===== src/rtl/mips_pkg.sv =====
// Shared definitions for the instruction-fetch stage: widths, reset PC and
// the fetch FSM state encoding.
package mips_pkg;

    localparam int INSTR_W = 32;
    localparam int JIDX_W  = 26;

    localparam logic [31:0] RESET_PC_DEFAULT = 32'h0000_0000;

    typedef enum logic [1:0] {
        S_FETCH = 2'd0,
        S_HOLD  = 2'd1,
        S_DRAIN = 2'd2
    } fetch_state_e;

endpackage


===== src/rtl/branch_target_gen.sv =====
// Redirect target former: branch = pc+4 + offset, jump = region of pc+4 with
// the J-type index; the selected target is forced word aligned.
module branch_target_gen
    import mips_pkg::*;
(
    input  logic               is_jump,
    input  logic [31:0]        pc_plus4,
    input  logic [31:0]        br_offset,
    input  logic [JIDX_W-1:0]  jump_index,
    output logic [31:0]        target
);

    logic [31:0] branch_tgt;
    logic [31:0] jump_tgt;
    logic [31:0] sel_tgt;

    always_comb begin
        branch_tgt = pc_plus4 + br_offset;
        jump_tgt   = {pc_plus4[31:28], jump_index, 2'b00};
        sel_tgt    = is_jump ? jump_tgt : branch_tgt;
        target     = {sel_tgt[31:2], 2'b00};
    end

endmodule


===== src/rtl/fetch_unit.sv =====
// Instruction-fetch stage: owns the PC, fetches over a req/ready memory
// handshake and hands one instruction at a time to decode over valid/ready.
module fetch_unit
    import mips_pkg::*;
#(
    parameter logic [31:0] RESET_PC = RESET_PC_DEFAULT
)
(
    input  logic                clk,
    input  logic                rst,
    input  logic                redirect_valid,
    input  logic                redirect_is_jump,
    input  logic [31:0]         redirect_pc_plus4,
    input  logic [31:0]         br_offset,
    input  logic [JIDX_W-1:0]   jump_index,
    output logic                imem_req,
    output logic [31:0]         imem_addr,
    input  logic                imem_ready,
    input  logic [INSTR_W-1:0]  imem_rdata,
    output logic                if_valid,
    input  logic                if_ready,
    output logic [INSTR_W-1:0]  if_instr,
    output logic [31:0]         if_pc,
    output logic [31:0]         if_pc_plus4
);

    fetch_state_e       state_q, state_d;
    logic [31:0]        pc_q, pc_d;
    logic [31:0]        drain_addr_q, drain_addr_d;
    logic               boot_q, boot_d;
    logic               if_valid_q, if_valid_d;
    logic [INSTR_W-1:0] if_instr_q, if_instr_d;
    logic [31:0]        if_pc_q, if_pc_d;
    logic [31:0]        if_pc_plus4_q, if_pc_plus4_d;
    logic [31:0]        target;

    branch_target_gen u_tgt (
        .is_jump    (redirect_is_jump),
        .pc_plus4   (redirect_pc_plus4),
        .br_offset  (br_offset),
        .jump_index (jump_index),
        .target     (target)
    );

    // Handshakes: a memory beat completes when imem_req & imem_ready; a decode
    // beat completes when if_valid & if_ready. Redirect beats both.
    always_comb begin
        state_d       = state_q;
        pc_d          = pc_q;
        drain_addr_d  = drain_addr_q;
        boot_d        = 1'b0;
        if_valid_d    = if_valid_q;
        if_instr_d    = if_instr_q;
        if_pc_d       = if_pc_q;
        if_pc_plus4_d = if_pc_plus4_q;
        imem_req      = 1'b0;
        imem_addr     = pc_q;

        case (state_q)
            S_FETCH: begin
                // The cycle right after reset issues no request.
                imem_req = !boot_q;
                if (redirect_valid) begin
                    pc_d = target;
                    if (!boot_q && !imem_ready) begin
                        drain_addr_d = pc_q;
                        state_d      = S_DRAIN;
                    end
                end else if (!boot_q && imem_ready) begin
                    if_instr_d    = imem_rdata;
                    if_pc_d       = pc_q;
                    if_pc_plus4_d = pc_q + 32'd4;
                    if_valid_d    = 1'b1;
                    state_d       = S_HOLD;
                end
            end
            S_HOLD: begin
                if (redirect_valid) begin
                    pc_d       = target;
                    if_valid_d = 1'b0;
                    state_d    = S_FETCH;
                end else if (if_ready) begin
                    pc_d       = pc_q + 32'd4;
                    if_valid_d = 1'b0;
                    state_d    = S_FETCH;
                end
            end
            S_DRAIN: begin
                // Keep the abandoned request stable until memory answers it.
                imem_req  = 1'b1;
                imem_addr = drain_addr_q;
                if (redirect_valid) begin
                    pc_d = target;
                end
                if (imem_ready) begin
                    state_d = S_FETCH;
                end
            end
            default: begin
                state_d = S_FETCH;
            end
        endcase
    end

    always_ff @(posedge clk) begin
        if (rst) begin
            state_q       <= S_FETCH;
            pc_q          <= RESET_PC;
            drain_addr_q  <= RESET_PC;
            boot_q        <= 1'b1;
            if_valid_q    <= 1'b0;
            if_instr_q    <= '0;
            if_pc_q       <= '0;
            if_pc_plus4_q <= '0;
        end else begin
            state_q       <= state_d;
            pc_q          <= pc_d;
            drain_addr_q  <= drain_addr_d;
            boot_q        <= boot_d;
            if_valid_q    <= if_valid_d;
            if_instr_q    <= if_instr_d;
            if_pc_q       <= if_pc_d;
            if_pc_plus4_q <= if_pc_plus4_d;
        end
    end

    assign if_valid    = if_valid_q;
    assign if_instr    = if_instr_q;
    assign if_pc       = if_pc_q;
    assign if_pc_plus4 = if_pc_plus4_q;

endmodule


===== config.mk =====
export PLATFORM = ihp-sg13g2
export DESIGN_NAME = fetch_unit
export DESIGN_NICKNAME = d
export VERILOG_FILES = /design/src/rtl/mips_pkg.sv /design/src/rtl/branch_target_gen.sv /design/src/rtl/fetch_unit.sv
export SDC_FILE = /design/constraint.sdc
export NUM_CORES = 1
export LEC_CHECK = 0
export CELL_PAD_IN_SITES_DETAIL_PLACEMENT = 0
export CELL_PAD_IN_SITES_GLOBAL_PLACEMENT = 1
export CORE_ASPECT_RATIO = 1.4
export CORE_MARGIN = 22
export CORE_UTILIZATION = 35
export DETAILED_ROUTE_END_ITERATION = 7
export DONT_BUFFER_PORTS = 1
export PLACE_DENSITY_LB_ADDON = 0.25
export RECOVER_POWER = 50
export SLEW_MARGIN = 20
export SYNTH_ARGS = -nofsm -noshare
export SYNTH_HDL_FRONTEND = slang
export SYNTH_SLANG_ARGS = --single-unit
export TNS_END_PERCENT = 100

===== constraint.sdc =====
create_clock -name clk -period 3.4 [get_ports clk]
set_input_delay 0.34 -clock clk [delete_from_list [all_inputs] [get_ports clk]]
set_output_delay 0.34 -clock clk [all_outputs]
set_load 0.05 [all_outputs]

# [Word-level counts from Yosys, hierarchy flattened]
# Index checks and enable logic that the tools add are counted.
# W data, S select, Z words.
[word_totals] latch_bits=0 register_bits=164 mem_bits_rw=0 output_inout_bits=130 rom_bits=0 word_cells=53 mem_count=0 input_bits=128
[op_classes] n_shift=0 n_eq_ne=9 n_lt_le_gt_ge=0 mux=20 bitwise=1 div_mod_pow=0 n_reduce_logical=13 multipliers=0 add_sub_neg=2
[ops] operator="$mux W32" count=5
[ops] operator="$pmux W32 S2" count=1
[ops] operator="$add A32 B3 Y32 const B" count=1
[ops] operator="$add A32 B32 Y32" count=1
[ops] operator="$mux W2" count=6
[ops] operator="$ne A3 B3 Y1 const B" count=3
[ops] operator="$reduce_and A3 Y1" count=3
[ops] operator="$reduce_and A4 Y1" count=2
[ops] operator="$ne A2 B2 Y1 const B" count=3
[ops] operator="$pmux W2 S3" count=1
[ops] operator="$mux W1" count=5
[ops] operator="$pmux W1 S2" count=2
[ops] operator="$reduce_bool A2 Y1" count=2
[ops] operator="$eq A2 B1 Y1 const B" count=1
[ops] operator="$eq A2 B2 Y1 const B" count=1
[ops] operator="$logic_and A1 B1 Y1" count=2
[ops] operator="$logic_not A1 Y1" count=2
[ops] operator="$logic_not A2 Y1" count=1
[ops] operator="$ne A2 B1 Y1 const B" count=1
[ops] operator="$reduce_or A2 Y1" count=1
[ops] operator="$not A1 Y1" count=1

# [Longest topological paths before layout]
# Gate-level depths: netlist of run 1.
[depth] ltp_word=5 ltp_mapped=19

# [Modules after synthesis]
# Synthesis of run 1 repeated with hierarchy kept, for this count alone.
[hier_totals] hier_cells=1316 area_unflattened_um2=19164.8
[by_module_without_submodules] mod="fetch_unit" area_each_um2=15545.2 cells_per_inst=968 n_inst=1
[by_module_without_submodules] mod="branch_target_gen" area_each_um2=3619.6 cells_per_inst=348 n_inst=1

# [Worst setup path after synthesis of run 1]
# Ideal clock, no wire load.
[synth_timing] path_type="input to register" startpoint="input br_offset[9]" endpoint="register pc_q[29]" arrival_ps=2409 path_stages=17 required_ps=3275 setup_slack_ps=867 setup_ps=125 cell_sequence="buf_1 a21o_1 a21oi_1 nand3_1 a21o_1 nand3b_1 a221oi_1 a221oi_1 or2_1 a21o_1 a221oi_1 buf_2 o21ai_1 buf_1 mux2_1 a21o_1 nand3_1"
[synth_between] elab_chain_cells=4 elab_cells_between_ends=5 classes_between="1 x add/sub; 4 x mux"
[synth_rtl] item="from (decl)" line_no="fetch_unit.sv:14" rtl="input logic [31:0] br_offset,"
[synth_rtl] item="$add A32 B32 Y32 *" line_no="branch_target_gen.sv:18" rtl="branch_tgt = pc_plus4 + br_offset;"
[synth_rtl] item="$mux W32 *" line_no="branch_target_gen.sv:20" rtl="sel_tgt = is_jump ? jump_tgt : branch_tgt;"
[synth_rtl] item="$mux W32 (on tied branches)" line_no="fetch_unit.sv:78, fetch_unit.sv:63, fetch_unit.sv:92"
[synth_rtl] item="$pmux W32 S2 *" line_no="fetch_unit.sv:59" rtl="case (state_q)"
[synth_rtl] item="to (signal assigned)" line_no="fetch_unit.sv:117" rtl="pc_q <= pc_d;"
[synth_rtl] item="to (decl)" line_no="fetch_unit.sv:28" rtl="logic [31:0] pc_q, pc_d;"
# Mark *: on every way between the ends. The rest lies on a longest branch, timed or not. The select of a mux whose other input is x is not followed.
# A chain may end at the register's enable or synchronous reset.

# [Worst setup path in the final report of run 1]
[layout_timing] startpoint="register pc_q[3]" endpoint="register pc_q[31]"
[layout_between] elab_chain_cells=4
[layout_rtl] item="$add A32 B3 Y32" line_no="fetch_unit.sv:83" rtl="pc_d = pc_q + 32'd4;"
[layout_rtl] item="$mux W32" line_no="fetch_unit.sv:82" rtl="end else if (if_ready) begin"
[layout_rtl] item="$mux W32" line_no="fetch_unit.sv:78" rtl="if (redirect_valid) begin"
[layout_rtl] item="$pmux W32 S2" line_no="fetch_unit.sv:59"
# No other way between the ends. The select of a mux whose other input is x is not followed.

==> impl_metrics.ini, run 1 <==
[route]
postRouteAntennaNets = 0
wire_per_inst_um = 29.7
drt_drc_violations_left = 0
dr_total_vias = 8461
drt-total-wl_mm = 43.0
first_pass_iters = 5
viasPerCell = 5.85
drt_first_iter_violations = 366

[floorplanning]
num_rows = 71
num_tap_cells = 0
die_y_um = 315
core_um2 = 51900
io_pins = 258
start_util_pct = 35.5
die_width_um = 238
die_area_um2 = 75000

[timing]
fin_setup_tns_ns = 0
maxSlewViolCount = 0
timing.slew.headroom_pct = 62.8
drv_fanout = 1
fin_skew_ns = 0.00693
tightest_slew_ns = 0.933
setup_viol = 0
fmaxAchievable_ghz = 0.345
hold_viol_final = 0
fin_crit_ns = 2.90
fin_crit_sh_pct = 85.2
rsz0062_at_grt = false
hold_slack_ns = 0.00466

[global_routing]
grt_pass1_vias = 8773
grt_start_max_net_pins = 159
track_usage_pct = 7.50
grt_overflow = 0
grt_pass1_wl_mm = 63.4
antenna_found_initial = 0

[synthesis]
yosys_warnings = 1
netlist-cell-type-count = 39
synth_top_area_share_pct = 41.5
ys_seq_elements = 156
synth.most_common_cell = nand2_1
synth_ff_type = dfrbpq_1
netlist_area_um2 = 18400
synth_area_leader_cell = dfrbpq_1
yosysSeqAreaShare_pct = 41.5
synth_area_leaders = dfrbpq_1 41%, nand2_1 9.2%, a21oi_1 7.2%, nor2_1 5.4%, xnor2_1 4.4%
ys_top_cells_by_count = 234 x nand2_1, 156 x dfrbpq_1, 146 x a21oi_1
synthCells = 1295
avgSynthCellArea_um2 = 14.2

[power_and_ir_drop]
p_leak_nw = 2040
total_power_mw = 5.17
switching_share_pct = 19.8
clkPwrFrac_pct = 39.1
internal_power_mw = 4.15
p_sw_mw = 1.02
ir_drop_mv = 7.01
p_per_area_nw_per_um2 = 254
power_frac_seq_pct = 51.7
power.share.combinational_pct = 9.2

[placement]
gp_congestion = 0.569
io_buffers = 0
placed_area_um2 = 18800
hpwl_mm = 34.2

[clock_network]
clock_sinks = 156
root_buffer = buf_8
clk_path_buf_depth = 3
clock_latency_ns = 0.38
htreeDepth = 5
clkTransAtPathRegs_ns = 0.03
cts_tree = built
cts_made_buffers = 49

[critical_path]
r2r-start = pc_q[3]
worstRegToRegCells = 13
crit_type = reg -> reg
crit_slowest_cell = and4_1
slowest_delay_ns = 0.28
crit_path_start_kind = flop
critical_path_arrival_ns = 3.14
worstReg2RegEnd = pc_q[31]
r2r_setup_slack_ns = 0.50
path_buf_inv = 0
critical_path.cell_chain = nand3_1, nor2_2, and2_2, and4_1, and3_1, nand4_1, nor2_2, nand2_2, nor3_2, nand3_1, a21o_1, a221oi_1, a221oi_1
required_ns = 3.64
endpoint_kind = flop
crit_family = simple AND/OR/NAND/NOR gates
crit_fanout = 8

[status]
failed_checks = fanout limit
status = complete, but fails checks

[final_layout]
fin_nets = 1572
final_util_pct = 39.2
antenna_cells = 0
design_area_um2 = 20300
drive_above_1_share_pct = 3.87
area.growth.synth_to_final_pct = 10.4

[worst_hold_path]
min-delay-start = rst
whs_endpoint = boot_q
hold_class = in -> reg
whs_path_depth = 0

[job]
drv_cap = 0
-- final cells by class --
type	count	area (um^2)
Clock buffer	49	1500
Timing Repair Buffer	78	591
Tie cell	162	1180
Multi-Input combinational cell	967	9240
Clock inverter	4	21.8
Fill cell	3352	31600
Sequential cell	156	7640
Inverter	30	163
-- how the worst max path moves through the flow --
stage	endpoint	cells past startpoint	startpoint	slack, ns
floorplan	pc_q[29]	17	br_offset[9]	0.87
global placement	pc_q[29]	15	br_offset[9]	0.59
detailed placement	pc_q[31]	13	pc_q[3]	0.53
CTS	pc_q[31]	13	pc_q[3]	0.53
global route	pc_q[31]	13	pc_q[3]	0.25
finish	pc_q[31]	13	pc_q[3]	0.50
-- sequential cells by signal, indices dropped and copies added (netlist names) --
name          flops
if_pc            30
boot_q            1
if_pc_plus4      30
drain_addr_q     30
if_instr         32
pc_q             30
if_valid          1
state_q           2
-- layout by cell type (no fill, tap or decap), types with 26 or more instances in the layout --
cell,instances
nand2_1,234
dfrbpq_1,156
tiehi,156
a21oi_1,146
nor2_1,136
o21ai_1,85
buf_1,75
xnor2_1,56
nor3_1,47
a21o_1,45
inv_1,34
buf_8,33
a22oi_1,31
xor2_1,27
mux2_1,26
-- routing by layer --
metal	up-vias	track usage [%]	wire length (um)
Metal1	4572	-	-
Metal2	3817	16.8	20700
Metal3	72	13.5	21800
Metal4	0	0	471
Metal5	-	0	0
-- metrics by stage --
stage | worst slack [ns] | instances
5_1_grt | 0.252 | 1446
6_report | 0.503 | 1446
2_1_floorplan | 0.867 | 1455
3_5_place_dp | 0.534 | 1391
4_1_cts | 0.533 | 1445
3_3_place_gp | 0.594 | 1391
-- logic make-up (layout without fill, tap and decap cells) --
group	Yosys count	count (layout)	synth area share [%]
multiplexers	27	27	2.67
AO/OA/AOI/OAI	321	321	17.4
buffers and inverters	170	161	8.25
flip-flops	156	156	41.5
other	2	162	0.0788
XOR/XNOR	83	83	6.54
AND/OR/NAND/NOR	536	536	23.6
-- timing repair --
action	in CTS	in global routing
setup buffers	0	0
hold buffers	1	1
resized for setup	0	0
hold endpoints to repair	1	1
-- power groups by stage --
stage | clock, mW | sequential, mW | combinational [mW]
final | 2.02 | 2.68 | 0.476
after floorplan | 0 | 2.66 | 0.456
after CTS | 2.05 | 2.68 | 0.481
after global routing | 2.14 | 2.69 | 0.534
after global placement | 0 | 2.70 | 0.476
after detailed placement | 0 | 2.70 | 0.478
(Power assumes the default switching activity.)
==> run 2: changes to the inputs <==
--- a/config.mk
+++ b/config.mk
@@ -5,6 +5,7 @@
 export SDC_FILE = /design/constraint.sdc
 export NUM_CORES = 1
 export LEC_CHECK = 0
+export ABC_AREA = 1
 export CELL_PAD_IN_SITES_DETAIL_PLACEMENT = 0
 export CELL_PAD_IN_SITES_GLOBAL_PLACEMENT = 1
 export CORE_ASPECT_RATIO = 1.4
==> run 2 against run 1 <==
The flow still finishes with violations (fanout limit). Setup slack worse by 0.12 ns. Utilization up 2.1 points. Worst hold slack better by 0.0036 ns. Synthesized area down 12%. Routed wire length down 13%. Global-route usage about the same. First-iteration DRC count down 32%. Clock power about the same. Largest cell class is now flip-flops and latches. Highest routed layer is now Metal5.
==> impl_metrics.ini, run 2 <==
[route]
dr_wl_metal3_mm = 18.8
wl_metal4_um = 333
wl_metal2_mm = 18.4
drt_drc_violations_left = 0
wire_per_inst_um = 27.2
drt_first_iter_violations = 250
viasPerCell = 5.49
dr_total_vias = 7584
drt-total-wl_mm = 37.5
postRouteAntennaNets = 0
first_pass_iters = 4

[worst_hold_path]
hold_class = in -> reg

[timing]
fin_setup_tns_ns = 0
fin_skew_ns = 0.00384
fin_crit_ns = 3.01
maxSlewViolCount = 0
setup_viol = 0
fmaxAchievable_ghz = 0.332
fin_crit_sh_pct = 88.6
rsz0062_at_grt = false
timing.slew.headroom_pct = 72.4
drv_fanout = 1
hold_viol_final = 0
tightest_slew_ns = 0.693

[final_layout]
area.growth.synth_to_final_pct = 17.3
fillers = 2948
largest_reg_flops = 32
multi_input_area_um2 = 6980
fin_nets = 1508
final_util_pct = 41.3
final_cell_mix = 204 x a21oi_1, 198 x o21ai_1, 156 x dfrbpq_1, 156 x tiehi, 152 x inv_1
drive_above_1_share_pct = 6.95
design_area_um2 = 18900
final_common_cell = a21oi_1
regArea_um2 = 7640
antenna_cells = 0

[placement]
io_buffers = 0
placed_area_um2 = 17400
gp_congestion = 0.572
hpwl_mm = 31.0

[critical_path]
crit_path_start_kind = input pin
crit_fanout = 3
required_ns = 3.65
crit_top_cell = nand2_2
crit_slowest_cell = nand3_1
path_buf_inv = 0
crit_type = in -> reg
endpoint_kind = flop
crit_family = simple AND/OR/NAND/NOR gates
slowest_delay_ns = 0.14
critical_path_arrival_ns = 3.26

[clock_network]
cts_made_buffers = 49
root_buffer = buf_8
hold_buffers = 0
clock_latency_ns = 0.37
clk_path_buf_depth = 3
clock_sinks = 156
htreeDepth = 5
cts_tree = built
clkTransAtPathRegs_ns = 0.02

[power_and_ir_drop]
p_per_area_nw_per_um2 = 276
ir_drop_mv = 3.22
p_leak_nw = 1750

[global_routing]
grt_pass1_vias = 7969
grt_start_max_net_pins = 37
antenna_found_initial = 0
track_usage_pct = 7.46
grt_pass1_wl_mm = 56.2
grt_overflow = 0

[synthesis]
synth_top_area_share_pct = 47.4
avgSynthCellArea_um2 = 14.1
synth_area_leader_cell = dfrbpq_1
synth.most_common_cell = a21oi_1
yosys_warnings = 1
netlist-cell-type-count = 33
synth_ff_type = dfrbpq_1
ys_seq_elements = 156
synthCells = 1146
ys_top_cells_by_count = 204 x a21oi_1, 198 x o21ai_1, 156 x dfrbpq_1
yosysSeqAreaShare_pct = 47.4
netlist_area_um2 = 16100
synth_area_leaders = dfrbpq_1 47%, a21oi_1 11%, o21ai_1 11%, nand2_1 6.5%, inv_1 5.0%

[floorplanning]
num_rows = 67
die_y_um = 298
die_area_um2 = 67200
num_tap_cells = 0
start_util_pct = 35.2
die_width_um = 225
core_um2 = 45800
io_pins = 258

[status]
status = complete, but fails checks
failed_checks = fanout limit

[job]
drv_cap = 0
## run 2: cell types whose count changed after synthesis, sizes merged, moves of 30 or more
cell   change
a22oi     -30
nor2     -104
buf       -61
inv      +127
nand2     -63
o21ai    +113
a21oi     +61
nor3      -39
a21o      -36
## run 2: layer usage
layer	up-vias	part of all wire [%]	track usage, %
Metal5	-	0.053	0
Metal1	4199	-	-
Metal2	3330	49	16.8
Metal4	2	0.89	0
Metal3	53	50	13.3
## run 2: path summary, 6_finish.rpt
| path | start | cells past startpoint | slack, ns | to |
|---|---|---|---|---|
| hold / removal | rst | 0 | 0.008 | boot_q |
| setup reg to reg | pc_q[3] | 24 | 0.41 | pc_q[26] |
| setup / recovery | br_offset[2] | 37 | 0.39 | pc_q[31] |
| hold reg to reg | drain_addr_q[15] | 2 | 0.28 | drain_addr_q[15] |
## run 2: final cells by class
type | instances | share of cell area (%)
Clock buffer | 49 | 7.95
Inverter | 157 | 4.64
Timing Repair Buffer | 100 | 3.84
Multi-Input combinational cell | 754 | 36.9
Sequential cell | 156 | 40.4
Clock inverter | 4 | 0.115
Tie cell | 162 | 6.21
## run 2: cell families (layout without fill, tap and decap cells)
group | Yosys count | in the layout | share of synthesized area (%)
buffers and inverters | 234 | 310 | 9.47
and+or+nand+nor | 284 | 284 | 14.5
AOI/OAI and AO/OA | 422 | 422 | 24.3
DFF | 156 | 156 | 47.4
other | 2 | 162 | 0.0899
xor gates and xnor gates | 48 | 48 | 4.32
## run 2: worst reg2reg max path: cells and delay by family (launching register included)
| family | cells | stage delay [ns] |
|---|---|---|
| buffers and inverters | 4 | 0.24 |
| AOI/OAI and AO/OA | 4 | 0.33 |
| DFF | 1 | 0.21 |
| and+or+nand+nor | 16 | 2.07 |
## run 2: per-stage QoR
stage / hold slack (ns) / total power [mW] / std cells / worst slack (ns)
finish: 0.00822 / 5.22 / 1382 / 0.386
global route: 0.00548 / 5.41 / 1382 / 0.0120
CTS: 0.0169 / 5.26 / 1380 / 0.192
detailed placement: 0.278 / 3.23 / 1327 / 0.00984
global placement: 0.275 / 3.23 / 1327 / 0.0891
floorplan: 0.265 / 3.12 / 1306 / 0.373
## run 2: power breakdown
| group | total, mW | internal [mW] | switching (mW) |
|---|---|---|---|
| clock network | 2.01 | 1.40 | 0.614 |
| registers | 2.76 | 2.62 | 0.146 |
| logic | 0.440 | 0.133 | 0.307 |
| total | 5.22 | 4.15 | 1.07 |
## run 2: repair_timing
item	4_1_cts	5_1_grt
setup endpoints to repair	0	7
resized for setup	0	3
setup buffers	0	2
==> run 3: changes to the inputs <==
--- a/config.mk
+++ b/config.mk
@@ -9,7 +9,6 @@
 export CELL_PAD_IN_SITES_DETAIL_PLACEMENT = 0
 export CELL_PAD_IN_SITES_GLOBAL_PLACEMENT = 1
 export CORE_ASPECT_RATIO = 1.4
-export CORE_MARGIN = 22
 export CORE_UTILIZATION = 35
 export DETAILED_ROUTE_END_ITERATION = 7
 export DONT_BUFFER_PORTS = 1
@@ -18,5 +17,6 @@
 export SLEW_MARGIN = 20
 export SYNTH_ARGS = -nofsm -noshare
 export SYNTH_HDL_FRONTEND = slang
+export SYNTH_HIERARCHICAL = 1
 export SYNTH_SLANG_ARGS = --single-unit
 export TNS_END_PERCENT = 100
==> run 3 against run 2 <==
The run still ends with fanout limit unresolved. Critical path depth is 22 lower. First-iteration DRC count grew 14%. Clock skew grew 0.0057 ns. Synthesized area up 4.0%. Routed wire length is 0.74% higher. Critical path type is now reg -> reg.
==> impl_metrics.ini, run 3 <==
[clock_network]
cts_resized = 0
cts_made_buffers = 49
clkTransAtPathRegs_ns = 0.03
clock_sinks = 162
clk_path_buf_depth = 3
htreeDepth = 5
clock_latency_ns = 0.38
cts_tree = built
root_buffer = buf_8

[floorplanning]
io_pins = 258
core_um2 = 47500
die_area_um2 = 64700
num_tap_cells = 0
die_width_um = 220
start_util_pct = 35.3
num_rows = 68
die_y_um = 294

[route]
postRouteAntennaNets = 0
first_pass_iters = 4
wire_per_inst_um = 26.2
dr_total_vias = 7866
viasPerCell = 5.45
drt_first_iter_violations = 284
drt_drc_violations_left = 0
drt-total-wl_mm = 37.8

[synthesis]
synth.most_common_cell = a21oi_1
ys_top_cells_by_count = 197 x a21oi_1, 195 x o21ai_1, 171 x inv_1
synthCells = 1214
synth_top_area_share_pct = 47.3
ys_seq_elements = 162
netlist-cell-type-count = 33
avgSynthCellArea_um2 = 13.8
netlist_area_um2 = 16800
synth_area_leaders = dfrbpq_1 47%, a21oi_1 11%, o21ai_1 11%, nand2_1 7.0%, inv_1 5.5%
yosys_warnings = 4
synth_ff_type = dfrbpq_1
synth_area_leader_cell = dfrbpq_1
yosysSeqAreaShare_pct = 47.3

[timing]
setup_viol = 0
fin_crit_sh_pct = 85.1
timing.slew.headroom_pct = 69.9
fin_skew_ns = 0.00956
fin_setup_tns_ns = 0
fmaxAchievable_ghz = 0.346
maxSlewViolCount = 0
tightest_slew_ns = 0.754
fin_crit_ns = 2.89
rsz0062_at_grt = false
hold_viol_final = 0
fin_ws_ns = 0.506
drv_fanout = 1

[critical_path]
crit_end = pc_q[31]
required_ns = 3.66
worstReg2RegEnd = pc_q[31]
crit_type = reg -> reg
critical_path_arrival_ns = 3.15
r2r-start = pc_q[2]
cp-startpoint = pc_q[2]
endpoint_kind = flop
worstRegToRegCells = 15
crit_path_start_kind = flop
crit_fanout = 6
r2r_setup_slack_ns = 0.51

[final_layout]
antenna_cells = 0
final_common_cell = a21oi_1
final_cell_mix = 197 x a21oi_1, 195 x o21ai_1, 173 x inv_1
area.growth.synth_to_final_pct = 16.7
fin_nets = 1572
drive_above_1_share_pct = 5.89

[power_and_ir_drop]
p_per_area_nw_per_um2 = 274
p_leak_nw = 1810
ir_drop_mv = 2.80

[global_routing]
grt_overflow = 0
track_usage_pct = 7.80
grt_start_max_net_pins = 38
grt_pass1_wl_mm = 57.1
grt_pass1_vias = 8319
antenna_found_initial = 0

[placement]
hpwl_mm = 31.2
gp_congestion = 0.533
place_ws_ns = 0.395
io_buffers = 0

[worst_hold_path]
hold_class = in -> reg
min-delay-start = rst

[job]
drv_cap = 0

[status]
failed_checks = fanout limit
status = complete, but fails checks
[run 3: cell count changes after synthesis, moves of 6 or more]
cell and delta:
nor2b_1 +6, a21oi_1 -7, inv_1 +23, nand3_1 -10, nand2_1 +17, dfrbpq_1 +6
a21o_1 +8, nor2_1 +40, nand2b_1 -7, nand2_2 -10
[run 3: cells by family after synthesis]
group	share of synthesized area, %
AOI/OAI and AO/OA	23.7
and+or+nand+nor	16.1
buffers and inverters	9.16
DFF	47.3
xor gates and xnor gates	3.63
other	0.0865
[run 3: stage by stage]
stage	std cells	hold WS (ns)	power, mW	utilization, %	area (um^2)
final	1444	0.0281	5.36	41.2	19600
after global routing	1444	0.0191	5.57	41.2	19600
after CTS	1443	0.00243	5.40	41.2	19600
after detailed placement	1392	0.279	3.35	38.0	18000
after global placement	1392	0.275	3.35	38.0	18000
after floorplan	1376	0.266	3.23	-	18000
[run 3: layout make-up]
type | instances | area (um^2)
timing repair buffer | 95 | 699
inverter | 173 | 945
clock inverter | 2 | 10.9
sequential | 162 | 7940
multi-input combinational | 799 | 7290
tie | 164 | 1190
clock buffer | 49 | 1500
fill | 3087 | 27900
[run 3: layer usage]
layer	up-vias	wire [um]	track usage [%]
Metal1	4399	-	-
Metal2	3413	18600	17.6
Metal3	54	18900	13.9
Metal4	0	378	0
Metal5	-	0	0
[run 3: worst max-delay path, cell delays in order (launching register included)]
cell	delay (ns)
dfrbpq_1	0.22
nand2_2	0.09
nor3_2	0.16
nand4_1	0.29
nor3_2	0.21
nand4_1	0.20
nor3_2	0.18
nand4_1	0.31
nor3_2	0.25
nand3_1	0.30
nor3_2	0.18
nand2_1	0.09
nand2_1	0.06
nand3_1	0.12
nand2_2	0.06
a21oi_2	0.05
[run 3: worst min-delay path by stage]
stage / end / slack (ns) / cells past startpoint
3_5_place_dp: drain_addr_q[14] / 0.28 / 2
4_1_cts: boot_q / 0.002 / 0
2_1_floorplan: drain_addr_q[0] / 0.27 / 2
6_report: pc_q[31] / 0.03 / 1
3_3_place_gp: drain_addr_q[16] / 0.27 / 2
5_1_grt: if_pc_plus4[2] / 0.02 / 1
[run 3: repair_timing]
action | in CTS | in global routing
hold buffers | 0 | 1
setup buffers | 0 | 0
endpoints found under the hold margin | 0 | 2
[run 3: power breakdown]
| group | internal [mW] | total (mW) | switching, mW |
|---|---|---|---|
| Sequential | 2.72 | 2.87 | 0.151 |
| Clock | 1.40 | 2.04 | 0.641 |
| Combinational | 0.141 | 0.455 | 0.314 |
| Total | 4.25 | 5.36 | 1.11 |
